--- src/rtl/key_event_pkg.sv ---
// Shared types for the key gesture decoder: event codes, FSM states and a
// small elaboration-time helper.
package key_event_pkg;

  typedef logic [2:0] evt_code_t;

  localparam evt_code_t EVT_NONE   = 3'd0;
  localparam evt_code_t EVT_CLICK  = 3'd1;
  localparam evt_code_t EVT_DOUBLE = 3'd2;
  localparam evt_code_t EVT_LONG   = 3'd3;
  localparam evt_code_t EVT_REPEAT = 3'd4;

  typedef enum logic [2:0] {
    IDLE,
    HELD1,
    GAP,
    HELD2,
    LONG_HELD
  } state_t;

  function automatic int max3(input int a, input int b, input int c);
    int m;
    m = (a > b) ? a : b;
    return (m > c) ? m : c;
  endfunction

endpackage

--- src/rtl/key_event_hold.sv ---
// One-entry valid/ready holding register for decoded events; a load while
// full and not being accepted is discarded and flagged with a drop pulse.
module key_event_hold #(
  parameter int W = 3
) (
  input  logic         clk,
  input  logic         rst_n,
  input  logic         load_i,
  input  logic [W-1:0] code_i,
  input  logic         ready_i,
  output logic         valid_o,
  output logic [W-1:0] code_o,
  output logic         drop_o
);

  logic         valid_q, valid_d;
  logic [W-1:0] code_q, code_d;
  logic         drop_q, drop_d;

  always_comb begin
    valid_d = valid_q;
    code_d  = code_q;
    drop_d  = 1'b0;
    if (load_i && (!valid_q || ready_i)) begin
      valid_d = 1'b1;
      code_d  = code_i;
    end else if (load_i) begin
      drop_d = 1'b1;
    end else if (valid_q && ready_i) begin
      valid_d = 1'b0;
      code_d  = '0;
    end
  end

  always_ff @(posedge clk) begin
    if (!rst_n) begin
      valid_q <= 1'b0;
      code_q  <= '0;
      drop_q  <= 1'b0;
    end else begin
      valid_q <= valid_d;
      code_q  <= code_d;
      drop_q  <= drop_d;
    end
  end

  assign valid_o = valid_q;
  assign code_o  = code_q;
  assign drop_o  = drop_q;

endmodule

--- src/rtl/key_event_decoder.sv ---
// Classifies a debounced key level into CLICK / DOUBLE / LONG events.
// Define KEY_REPEAT_EN to also emit periodic REPEAT events while held after LONG.
module key_event_decoder #(
  parameter int   CLK_FREQ     = 65_000_000,
  parameter int   LONG_MS      = 1000,
  parameter int   GAP_MS       = 250,
  parameter int   REPEAT_MS    = 200,
  parameter logic ACTIVE_LEVEL = 1'b0
) (
  input  logic       clk,
  input  logic       rst_n,
  input  logic       key_i,
  output logic       key_pressed,
  output logic       evt_valid,
  input  logic       evt_ready,
  output logic [2:0] evt_code,
  output logic       evt_drop
);

  import key_event_pkg::*;

  localparam int CYC_PER_MS = CLK_FREQ / 1000;
  localparam int LONG_CYC   = CYC_PER_MS * LONG_MS;
  localparam int GAP_CYC    = CYC_PER_MS * GAP_MS;
  localparam int REPEAT_CYC = CYC_PER_MS * REPEAT_MS;
  localparam int CNT_W      = $clog2(max3(LONG_CYC, GAP_CYC, REPEAT_CYC));

  localparam logic [CNT_W-1:0] LONG_TC = CNT_W'(LONG_CYC - 1);
  localparam logic [CNT_W-1:0] GAP_TC  = CNT_W'(GAP_CYC - 1);
`ifdef KEY_REPEAT_EN
  localparam logic [CNT_W-1:0] REPEAT_TC = CNT_W'(REPEAT_CYC - 1);
`endif

  logic             key_q, key_d;
  state_t           state_q, state_d;
  logic [CNT_W-1:0] cnt_q, cnt_d;
  logic             is_press, is_release;
  logic             emit, cnt_rst;
  evt_code_t        emit_code;

  always_comb begin
    key_d      = key_i;
    is_press   = (key_i == ACTIVE_LEVEL) && (key_q != ACTIVE_LEVEL);
    is_release = (key_i != ACTIVE_LEVEL) && (key_q == ACTIVE_LEVEL);
  end

  always_comb begin
    state_d   = state_q;
    emit      = 1'b0;
    emit_code = EVT_NONE;
    cnt_rst   = 1'b0;
    case (state_q)
      IDLE: if (is_press) state_d = HELD1;
      HELD1: begin
        if (is_release) begin
          state_d = GAP;
        end else if (cnt_q == LONG_TC) begin
          emit      = 1'b1;
          emit_code = EVT_LONG;
          state_d   = LONG_HELD;
        end
      end
      // A press landing on the gap's terminal count still closes the CLICK,
      // but must start the next gesture here since IDLE would miss the edge.
      GAP: begin
        if (cnt_q == GAP_TC) begin
          emit      = 1'b1;
          emit_code = EVT_CLICK;
          state_d   = is_press ? HELD1 : IDLE;
        end else if (is_press) begin
          state_d = HELD2;
        end
      end
      HELD2: begin
        if (is_release) begin
          emit      = 1'b1;
          emit_code = EVT_DOUBLE;
          state_d   = IDLE;
        end
      end
      LONG_HELD: begin
        if (is_release) begin
          state_d = IDLE;
`ifdef KEY_REPEAT_EN
        end else if (cnt_q == REPEAT_TC) begin
          emit      = 1'b1;
          emit_code = EVT_REPEAT;
          cnt_rst   = 1'b1;
`endif
        end
      end
      default: state_d = IDLE;
    endcase
  end

  // Counter restarts on every state entry and saturates instead of wrapping.
  always_comb begin
    cnt_d = cnt_q;
    if ((state_d != state_q) || cnt_rst) begin
      cnt_d = '0;
    end else if (cnt_q != {CNT_W{1'b1}}) begin
      cnt_d = cnt_q + CNT_W'(1);
    end
  end

  always_ff @(posedge clk) begin
    if (!rst_n) begin
      key_q   <= ~ACTIVE_LEVEL;
      state_q <= IDLE;
      cnt_q   <= '0;
    end else begin
      key_q   <= key_d;
      state_q <= state_d;
      cnt_q   <= cnt_d;
    end
  end

  assign key_pressed = (key_q == ACTIVE_LEVEL);

  key_event_hold #(
    .W (3)
  ) u_hold (
    .clk     (clk),
    .rst_n   (rst_n),
    .load_i  (emit),
    .code_i  (emit_code),
    .ready_i (evt_ready),
    .valid_o (evt_valid),
    .code_o  (evt_code),
    .drop_o  (evt_drop)
  );

endmodule
--- config.mk ---
export PLATFORM = ihp-sg13g2
export DESIGN_NAME = key_event_decoder
export DESIGN_NICKNAME = d
export VERILOG_FILES = /design/src/rtl/key_event_pkg.sv /design/src/rtl/key_event_hold.sv /design/src/rtl/key_event_decoder.sv
export SDC_FILE = /design/constraint.sdc
export NUM_CORES = 1
export LEC_CHECK = 0
export BUFFER_PORTS_ARGS = -buffer_cell sg13g2_buf_2
export CELL_PAD_IN_SITES_DETAIL_PLACEMENT = 1
export CELL_PAD_IN_SITES_GLOBAL_PLACEMENT = 1
export CORE_UTILIZATION = 44
export DETAILED_ROUTE_END_ITERATION = 16
export PLACE_DENSITY_LB_ADDON = 0.1
export REMOVE_ABC_BUFFERS = 1
export SYNTH_ARGS = -nofsm -noshare
export SYNTH_HDL_FRONTEND = slang
export SYNTH_SLANG_ARGS = --single-unit
--- constraint.sdc ---
create_clock -name clk -period 1.3 [get_ports clk]
set_input_delay 0.13 -clock clk [delete_from_list [all_inputs] [get_ports clk]]
set_output_delay 0.13 -clock clk [all_outputs]
set_load 0.005 [all_outputs]
# Word-level counts from Yosys, hierarchy flattened
# Index checks and enable logic that the tools add are counted.
# word_totals
ff_bits,35
latch_bits,0
ramBits,0
romBits,0
input_bits,4
out_inout_bits,6
mem_count,0
# op_classes
addsub,1
mul,0
div,0
n_lt_le_gt_ge,0
n_eq_ne,9
shifts,0
n_mux,25
n_bitwise,3
n_reduce_logical,12
# ops
operator,count
two-way mux 3 bit,9
"adder 26 x 1 -> 26 bit, second input constant",1
"== test 26 x 24 -> 1 bit, second input constant",1
"== test 26 bit, second input constant",1
"!= test 26 bit, second input constant",1
case mux 3 bit (4 select lines),1
two-way mux 1 bit,10
"== test 3 x 2 -> 1 bit, second input constant",2
two-way mux 2 bit,3
case mux 2 bit (3 select lines),1
OR reduction 2 bit,3
logical AND 1 bit,4
"== test 3 x 1 -> 1 bit, second input constant",1
"== test 3 bit, second input constant",1
logical NOT 3 bit,1
!= test 3 bit,1
inverter 1 bit,3
case mux 1 bit (3 select lines),1
"!= test 2 bit, second input constant",1
AND reduction 2 bit,1
nonzero test 2 bit,1
logical NOT 1 bit,1
logical OR 1 bit,1

# Logic depth before layout (Yosys ltp)
# Gate-level depths: netlist of run 1.
# logic_depth
ltp_word,7
depth_mapped,8

# Cells and area by module
# From an unflattened synthesis of run 1, not the netlist that was laid out.
# hier_totals
hier_cells,246
hier_area_um2,3884.6
# by_module_without_submodules
mod,n_inst,cells_per_inst,area_each_um2
key_event_decoder,1,224,3483.6
key_event_hold,1,22,401.0

# Worst setup path before layout of run 1
# OpenSTA, ideal clock, no wires.
# synth_timing
path_kind,register to register
startpoint,reg cnt_q[15]
endpoint,reg cnt_q[19]
setup_ns,0.143
arrival_time_ns,1.152
required_time_ns,1.157
path_slack_ns,0.004
stages_incl_launch_ff,8
path_buffers,2
period_less_slack_ns,1.296
cell_sequence,dfrbpq_1 nand4_1 nor4_2 and4_1 or3_1 buf_4 buf_8 a221oi_1
# synth_between
elab_chain_cells,6
# synth_rtl
item,line_no,text
"start, declared",key_event_decoder.sv:36,"logic [CNT_W-1:0] cnt_q, cnt_d;"
"start signal, assigned",key_event_decoder.sv:114,cnt_q <= cnt_d;
== test 26 bit,key_event_decoder.sv:57,end else if (cnt_q == LONG_TC) begin
two-way mux 3 bit,key_event_decoder.sv:57,
two-way mux 3 bit,key_event_decoder.sv:55,if (is_release) begin
case mux 3 bit (4 select lines),key_event_decoder.sv:52,case (state_q)
!= test 3 bit,key_event_decoder.sv:99,if ((state_d != state_q) || cnt_rst) begin
OR reduction 2 bit (no line),--,
# Several ways; a longest one is shown, not always the timed one.
# A chain may end at the register's enable or synchronous reset.

# Worst setup path after layout of run 1
# layout_timing
startpoint,reg cnt_q[13]
endpoint,reg cnt_q[24]
# Same word-level chain as after synthesis.

==> reports/metrics.yaml, run 1 <==
die:
  boundaryPins: 10
  effective_utilization_at_floorplan_pct: 46.0
  floorplan.die_area_mm2: 0.0158
  dieWidth_um: 126
  count_of_inserted_tapcells: 0
  std_cell_rows: 23
  core_area_mm2: 0.00785
  chipHeight_um: 126
clock_tree:
  htree_num_levels: 3
  cts_sinks: 34
  worst_skew_pair.late_latency_ns: 0.23
  cts.reportedPaths.clkPinSlew_ns: 0.05
  cts_root_buf: "sg13g2_buf_4"
  cts-buffers-inserted: 9
  cts.path.max_buffers: 2
  cts_tree: "done"
synth:
  synth.largest_area_cell: "sg13g2_dfrbpq_1"
  synth_largest_type_area_fraction_pct: 46.1
  yosysWarningCount: 1
  synth_sequential_area_ratio_pct: 46.1
  number_of_distinct_library_cell_variants_in_the_gate_level_netlist_after_synthesis: 29
  synth_area_leaders: "sg13g2_dfrbpq_1, sg13g2_xnor2_1, sg13g2_a21oi_1"
  synth.ff_latch_count: 34
  post_synth_instance_area_mm2: 0.00361
  post_synth_inst_count: 235
  synth.avg_cell_area_um2: 15.4
placement:
  cell_count_post_placement: 315
  gp_routability_congestion: 0.436
  number_of_port_buffers: 8
  dpl.hpwl_um: 5580
detailed_routing:
  drtIter0Drc: 119
  drt-pass1-iter-count: 4
  detailroute.via_count: 1957
  drcViolationCount: 0
  finalWirelength_um: 7800
  drtAntennaViolNets: 0
  vias_per_cell: 5.61
  detail_route.wl_per_cell_um: 22.3
cells_and_area:
  num-fill-cells: 568
  layout_common_cells: "sg13g2_buf_1, sg13g2_tiehi, sg13g2_dfrbpq_1"
  regArea_mm2: 0.00167
  layout_commonest_cell: "sg13g2_buf_1"
  final_net_count: 349
  instances_no_fill: 349
  antennaDiodeCount: 0
  layout-drive-gt1-share_pct: 15.2
  area_growth_pct: 28.7
  multi_input_area_mm2: 0.00184
sta:
  grt_setup_unrepaired: "yes"
  max_freq_ghz: 0.774
  finalHoldWorstSlack_ns: 0.0822
  layout_worst_path_cycle_share_pct: 99.4
  maxSlewViolCount: 0
  final.setup_skew_ns: 0.00830
  maxSlewHeadroom_pct: 90.7
  final_layout_setup_total_negative_slack_ns: 0
  hold_viol_final: 0
  tightestPinTransition_ns: 0.234
  drv_fanout: 0
  post-route-min-period_ns: 1.29
  timing.final.setup_violations: 0
min_path:
  min-delay-path-class: "in -> reg"
setup_path:
  crit_arrival_ns: 1.39
  worst_ep_required_time_ns: 1.39
  start_kind: "flop"
  worst_setup_path_end_kind: "flop"
  critical_path.max_fanout: 5
  setup.worst_path.class: "reg -> reg"
global_routing:
  first_pass_grt_wire_length_um: 11700
  vias_in_the_first_global_route: 1962
  track_usage_pct: 6.75
  pin_count_of_the_biggest_net_entering_global_routing: 9
  grt.overflow.total: 0
  antenna_found_initial: 0
power_and_ir_drop:
  power_per_cell_area_mw_per_mm2: 443
  power_leakage_uw: 0.178
  vdd.ir_drop.worst_uv: 4110
  p_total_uw: 2060
flow_run:
  max_cap_viol_count: 0
status:
  run_status: "finished, final reports clean"
flip-flops by register name (all words and copies together) (netlist names):
| signal | count |
|---|---|
| u_hold.drop_o | 1 |
| u_hold.valid_o | 1 |
| cnt_q | 26 |
| u_hold.code_o | 2 |
| state_q | 3 |
| key_q | 1 |
cell type report:
class / instances / share of cell area [%]
multi-input combinational: 176 / 39.6
sequential: 34 / 36.0
timing repair buffer: 75 / 13.7
tie: 35 / 5.46
clock buffer: 9 / 2.81
inverter: 14 / 1.64
clock inverter: 6 / 0.703
worst max-delay path, stage by stage (launching register included):
cell             delay (ns)
sg13g2_dfrbpq_1        0.21
sg13g2_nand4_1         0.22
sg13g2_nor4_2          0.21
sg13g2_and4_1          0.20
sg13g2_or3_2           0.14
sg13g2_buf_2           0.13
sg13g2_a221oi_1        0.05
cells by family (layout without fill, tap and decap cells):
group                  count (synthesis)  count (layout)  synth area share, %
flip-flops                            34              34                 46.1
other                                  2              35                0.402
buffers and inverters                 23             104                 5.07
AND/OR/NAND/NOR                      133             133                 35.2
XOR/XNOR                              13              13                 5.22
AO/OA/AOI/OAI                         30              30                 8.04
synth_stat cells, drive strengths merged:
library cell	count
nand4	12
a22oi	1
nor2	25
tielo	1
and4	7
or3	1
buf	9
nand3	13
xnor2	13
or2	5
nand2	13
nand2b	9
nor4	12
o21ai	6
tiehi	1
a21oi	20
a221oi	3
inv	14
nor3	17
dfrbpq	34
and3	5
nand3b	1
nor2b	6
and2	7
power breakdown:
group	internal [uW]	switching (uW)
registers	1420	6.68
logic	33.8	50.0
clock network	267	277
per-layer routing:
layer / global-route usage [%] / share of wire, % / up-vias / wire length (um)
Metal1: - / - / 1048 / -
Metal4: 0 / 2.6 / 0 / 200
Metal5: 0 / 0 / - / 0
Metal2: 18.1 / 56 / 873 / 4380
Metal3: 9.96 / 41 / 36 / 3220
worst paths after layout:
kind / cells past startpoint / slack [ns] / startpoint / to
setup reg to reg: 6 / 0.008 / cnt_q[13] / cnt_q[24]
setup / recovery: 6 / 0.008 / cnt_q[13] / cnt_q[24]
hold reg to reg: 2 / 0.30 / u_hold.code_o[0] / u_hold.code_o[0]
hold / removal: 2 / 0.08 / key_i / key_q
per-stage QoR:
step / cell area, um2 / utilization, % / setup WS, ns
floorplan: 3740 / - / -0.243
global placement: 4210 / 53.7 / 0.00790
detailed placement: 4210 / 53.7 / -0.0422
CTS: 4420 / 56.4 / 0.00531
global route: 4650 / 59.3 / -0.0895
finish: 4650 / 59.3 / 0.00761
timing repair:
action | CTS | global route
hold buffers | 0 | 0
setup buffers | 2 | 17
endpoints found under the setup margin | 15 | 29
gates resized for setup | 4 | 22
pin swaps | 2 | 18
hold endpoints to repair | 0 | 0
Power figures use the tool's default switching activity.
==> run 2: changes to the inputs <==
- MAX_ROUTING_LAYER: default -> Metal4
==> run 2 against run 1 <==
The run now ends with setup timing unresolved. Setup slack lost 0.042 ns. First-iteration DRC count down 4.2%. Sequential power about the same. Utilization increased by 0.25 points. Critical path type unchanged. Power is 0.13% higher. Sequential cell count unchanged. Count of clock-buffer cells in the layout is the same.
==> reports/metrics.yaml, run 2 (same netlist as run 1, synthesis figures left out) <==
die:
  count_of_inserted_tapcells: 0
  std_cell_rows: 23
  effective_utilization_at_floorplan_pct: 46.0
  chipHeight_um: 126
  dieWidth_um: 126
  core_area_mm2: 0.00785
  floorplan.die_area_mm2: 0.0158
  boundaryPins: 10
global_routing:
  grt.overflow.total: 0
  antenna_found_initial: 0
  vias_in_the_first_global_route: 1985
  track_usage_pct: 9.43
  first_pass_grt_wire_length_um: 11700
  pin_count_of_the_biggest_net_entering_global_routing: 9
sta:
  grt_setup_unrepaired: "yes"
  worst_slack_ns: -0.0342
  maxSlewHeadroom_pct: 90.6
  maxSlewViolCount: 0
  drv_fanout: 0
  timing.final.setup_violations: 1
  hold_viol_final: 0
  tightestPinTransition_ns: 0.236
  layout_worst_path_cycle_share_pct: 103
  post-route-min-period_ns: 1.33
  final.setup_skew_ns: 0.00771
  max_freq_ghz: 0.750
setup_path:
  worst_ep_required_time_ns: 1.38
  reg2regPathDepth: 6
  start_kind: "flop"
  critical_path.max_fanout: 8
  worst_setup_path_end_kind: "flop"
  crit_arrival_ns: 1.42
  setup.worst_path.class: "reg -> reg"
status:
  run_status: "finished with violations"
  failed_checks: "setup timing"
clock_tree:
  worst_skew_pair.late_latency_ns: 0.23
  htree_num_levels: 3
  cts_sinks: 34
  cts_tree: "done"
  cts_root_buf: "sg13g2_buf_4"
  cts.reportedPaths.clkPinSlew_ns: 0.04
  cts.path.max_buffers: 2
  cts-buffers-inserted: 9
  ctsHoldBuffers: 0
power_and_ir_drop:
  p_total_uw: 2060
  power_per_cell_area_mw_per_mm2: 441
  vdd.ir_drop.worst_uv: 4110
  power_leakage_uw: 0.178
cells_and_area:
  area_growth_pct: 29.2
  postLayoutCellArea_mm2: 0.00467
  num-fill-cells: 566
  antennaDiodeCount: 0
  layout_commonest_cell: "sg13g2_buf_1"
  post-route-util_pct: 59.5
  largest_register: "cnt_q"
  layout-drive-gt1-share_pct: 16.1
  final_net_count: 348
  largest_reg_flops: 26
  layout_common_cells: "sg13g2_buf_1, sg13g2_tiehi, sg13g2_dfrbpq_1"
detailed_routing:
  drcViolationCount: 0
  finalWirelength_um: 7790
  vias_per_cell: 5.58
  drtAntennaViolNets: 0
  drt-pass1-iter-count: 4
  detailroute.via_count: 1943
  detail_route.wl_per_cell_um: 22.4
  drtIter0Drc: 114
min_path:
  hold_depth: 2
  min-delay-path-class: "in -> reg"
placement:
  number_of_port_buffers: 8
  dpl.hpwl_um: 5580
  placement.cell_area_mm2: 0.00421
  gp_routability_congestion: 0.533
flow_run:
  max_cap_viol_count: 0
## run 2: cell types whose count changed in the layout (fill, tap and decap cells not counted)
cell | previous run | this run
sg13g2_buf_1 | 53 | 51
sg13g2_buf_8 | 3 | 5
sg13g2_and3_1 | 5 | 4
sg13g2_and3_2 | 0 | 1
sg13g2_buf_4 | 11 | 10
sg13g2_dfrbpq_1 | 29 | 28
sg13g2_dfrbpq_2 | 5 | 6
## run 2: path summary, 6_finish.rpt
kind                                       start                to  slack, ns
worst min register to register  u_hold.code_o[0]  u_hold.code_o[0]       0.30
worst min-delay path                       key_i             key_q       0.08
worst max-delay path                   cnt_q[13]         cnt_q[15]      -0.03
worst max register to register         cnt_q[13]         cnt_q[15]      -0.03
## run 2: per-layer routing
| metal | GRT usage (%) | up-vias | wire, um |
|---|---|---|---|
| Metal1 | - | 1044 | - |
| Metal2 | 18.1 | 878 | 4550 |
| Metal3 | 9.98 | 21 | 3160 |
| Metal4 | 0 | 0 | 89 |
| Metal5 | - | - | 0 |
## run 2: repair_timing
action                     4_1_cts  5_1_grt
setup endpoints to repair       15       29
pin swaps                        2       18
setup buffers                    2       16
resized for setup                4       27
## run 2: cell type report
| type | instances | area, um2 | area share (%) |
|---|---|---|---|
| repair buffers | 74 | 657 | 14.1 |
| multi-input cells | 176 | 1840 | 39.4 |
| flip-flops and latches | 34 | 1680 | 35.9 |
| tie cells | 35 | 254 | 5.44 |
| inverters | 14 | 76.2 | 1.63 |
| clock inverters | 6 | 32.7 | 0.700 |
| clock buffers | 9 | 131 | 2.80 |
## run 2: metrics by stage
step	TNS, ns	cells	hold WS (ns)	setup WS (ns)
after global routing	-1.13	348	0.0652	-0.0938
final	-0.0342	348	0.0835	-0.0342
after floorplan	-4.00	259	0.203	-0.243
after detailed placement	-0.151	315	0.291	-0.0422
after global placement	0	315	0.291	0.00790
after CTS	0	332	0.0752	0.00531
## run 2: where the power goes
part / internal (uW) / switching [uW]
sequential: 1420 / 6.58
combinational: 38.9 / 50.7
clock: 267 / 274
total: 1730 / 331
## run 2: critical path: stages, from the launching register on
cell,delay [ns]
sg13g2_dfrbpq_1,0.21
sg13g2_nand4_1,0.22
sg13g2_nor4_2,0.23
sg13g2_buf_4,0.17
sg13g2_and2_1,0.15
sg13g2_nor3_1,0.07
sg13g2_nor3_1,0.13
==> run 3: changes to the inputs <==
- MAX_ROUTING_LAYER: Metal4 -> default
- SETUP_SLACK_MARGIN: default -> 0.05
==> run 3 against run 2 <==
The flow still finishes with violations (setup timing). Die area stayed put. Final cell count grew 2.0%. Combinational power is 7.5% higher. Setup slack worse by 0.010 ns. Clock skew shrank 0.0011 ns. Critical endpoint is now cnt_q[19].
==> reports/metrics.yaml, run 3 (same netlist as run 1, synthesis figures left out) <==
status:
  run_status: "finished with violations"
  failed_checks: "setup timing"
clock_tree:
  cts.path.max_buffers: 2
  worst_skew_pair.late_latency_ns: 0.23
  cts-buffers-inserted: 9
  cts_sinks: 34
  cts_root_buf: "sg13g2_buf_4"
  cts.reportedPaths.clkPinSlew_ns: 0.04
  cts_tree: "done"
  htree_num_levels: 3
setup_path:
  crit_arrival_ns: 1.45
  critical-path-slowest-cell: "sg13g2_and4_1"
  critical_path.max_fanout: 6
  crit_path_leading_delay_family: "simple AND/OR/NAND/NOR gates"
  cp_cell_sequence: "nand4_1 > buf_2 > buf_1 > nor4_2 > and4_1 > or3_2 > buf_8 > a221oi_1"
  worst_ep_required_time_ns: 1.40
  worst_setup_path_end_kind: "flop"
  start_kind: "flop"
  crit_path_max_incr_delay_ns: 0.20
  setup.worst_path.class: "reg -> reg"
  worst-r2r-setup-slack_ns: -0.04
  critical_path_buf_inv_count: 3
power_and_ir_drop:
  power.share.combinational_pct: 4.7
  power.share.switching_pct: 16.2
  switching_power_uw: 334
  power_leakage_uw: 0.168
  seq_power_share_pct: 69.3
  p_clk_share_pct: 26.0
  power_per_cell_area_mw_per_mm2: 422
  p_int_uw: 1730
  vdd.ir_drop.worst_uv: 4100
cells_and_area:
  layout_commonest_cell: "sg13g2_buf_1"
  largest_reg_flops: 26
  layout-drive-gt1-share_pct: 23.9
  layout_common_cells: "sg13g2_buf_1, sg13g2_tiehi, sg13g2_dfrbpq_1"
  antennaDiodeCount: 0
  postLayoutCellArea_mm2: 0.00489
  final_net_count: 355
  area_growth_pct: 35.3
  largest_register: "cnt_q"
placement:
  number_of_port_buffers: 8
  dpl.hpwl_um: 5580
  gp_routability_congestion: 0.436
  placement.cell_area_mm2: 0.00421
sta:
  final_layout_setup_total_negative_slack_ns: -0.701
  drv_fanout: 0
  max_freq_ghz: 0.744
  worst_slack_ns: -0.0442
  maxSlewViolCount: 0
  maxSlewHeadroom_pct: 89.8
  final.setup_skew_ns: 0.00660
  grt_setup_unrepaired: "yes"
  tightestPinTransition_ns: 0.257
  hold_viol_final: 0
  timing.final.setup_violations: 26
  layout_worst_path_cycle_share_pct: 103
  post-route-min-period_ns: 1.34
die:
  dieWidth_um: 126
  core_area_mm2: 0.00785
  effective_utilization_at_floorplan_pct: 46.0
  count_of_inserted_tapcells: 0
  chipHeight_um: 126
  floorplan.die_area_mm2: 0.0158
  boundaryPins: 10
  std_cell_rows: 23
detailed_routing:
  drt-pass1-iter-count: 4
  vias_per_cell: 5.81
  detail_route.wl_per_cell_um: 23.6
  finalWirelength_um: 8370
  drtIter0Drc: 141
  drcViolationCount: 0
  drtAntennaViolNets: 0
  detailroute.via_count: 2062
global_routing:
  pin_count_of_the_biggest_net_entering_global_routing: 9
  track_usage_pct: 6.87
  antenna_found_initial: 0
  first_pass_grt_wire_length_um: 11900
  vias_in_the_first_global_route: 1998
  grt.overflow.total: 0
flow_run:
  max_cap_viol_count: 0
min_path:
  min-delay-path-class: "in -> reg"
[run 3: cell count changes in the layout (fill, tap and decap cells not counted), moves of 4 or more]
cell / change
sg13g2_nor3_1: -9
sg13g2_dfrbpq_2: +4
sg13g2_nor2_2: +7
sg13g2_nor3_2: +9
sg13g2_nor2_1: -7
sg13g2_dfrbpq_1: -4
[run 3: worst reg2reg max path, delay by kind of cell, from the launching register on]
kind	cells	stage delay (ns)
AO/OA/AOI/OAI	1	0.04
buffers and inverters	3	0.36
AND/OR/NAND/NOR	4	0.64
flip-flops	1	0.19
[run 3: through the flow]
step	worst slack (ns)	util [%]	hold WS (ns)	instances	power (uW)
finish	-0.0442	62.3	0.0811	355	2060
detailed placement	-0.0422	53.7	0.291	315	1520
CTS	0.0482	57.2	0.0752	336	2060
global route	-0.142	62.3	0.0628	355	2140
global placement	0.00790	53.7	0.291	315	1520
floorplan	-0.243	-	0.203	259	1490
[run 3: cell type report]
type | instances | area (um2)
Tie cell | 35 | 254
Clock buffer | 9 | 131
Multi-Input combinational cell | 176 | 1950
Fill cell | 545 | 2960
Sequential cell | 34 | 1680
Timing Repair Buffer | 81 | 760
Inverter | 14 | 76.2
Clock inverter | 6 | 32.7
[run 3: repair_timing]
action / 4_1_cts / 5_1_grt
hold buffers: 0 / 0
setup endpoints to repair: 24 / 31
pin swaps: 5 / 33
setup buffers: 6 / 20
gates resized for setup: 12 / 49
[run 3: routing by layer]
layer   part of all wire, %  GRT usage [%]  wire length [um]  vias to the layer above
Metal1                    -              -                 -                     1055
Metal4                  3.1              0               260                        0
Metal5                    0              0                 0                        -
Metal2                   57           18.4              4750                      960
Metal3                   40           10.1              3360                       47
[run 3: path summary, 6_finish.rpt]
path	from	to	cells past startpoint
setup / recovery	cnt_q[15]	cnt_q[19]	8
hold / removal	key_i	key_q	2
setup reg to reg	cnt_q[15]	cnt_q[19]	8
hold reg to reg	u_hold.code_o[0]	u_hold.code_o[0]	2
[run 3: power by group through the flow]
stage	clock network, uW	logic [uW]	registers, uW
after global routing	610	105	1430
final	538	96.3	1430
after global placement	0	72.6	1450
after detailed placement	0	73.7	1450
after CTS	555	80.7	1430
after floorplan	0	40.3	1450
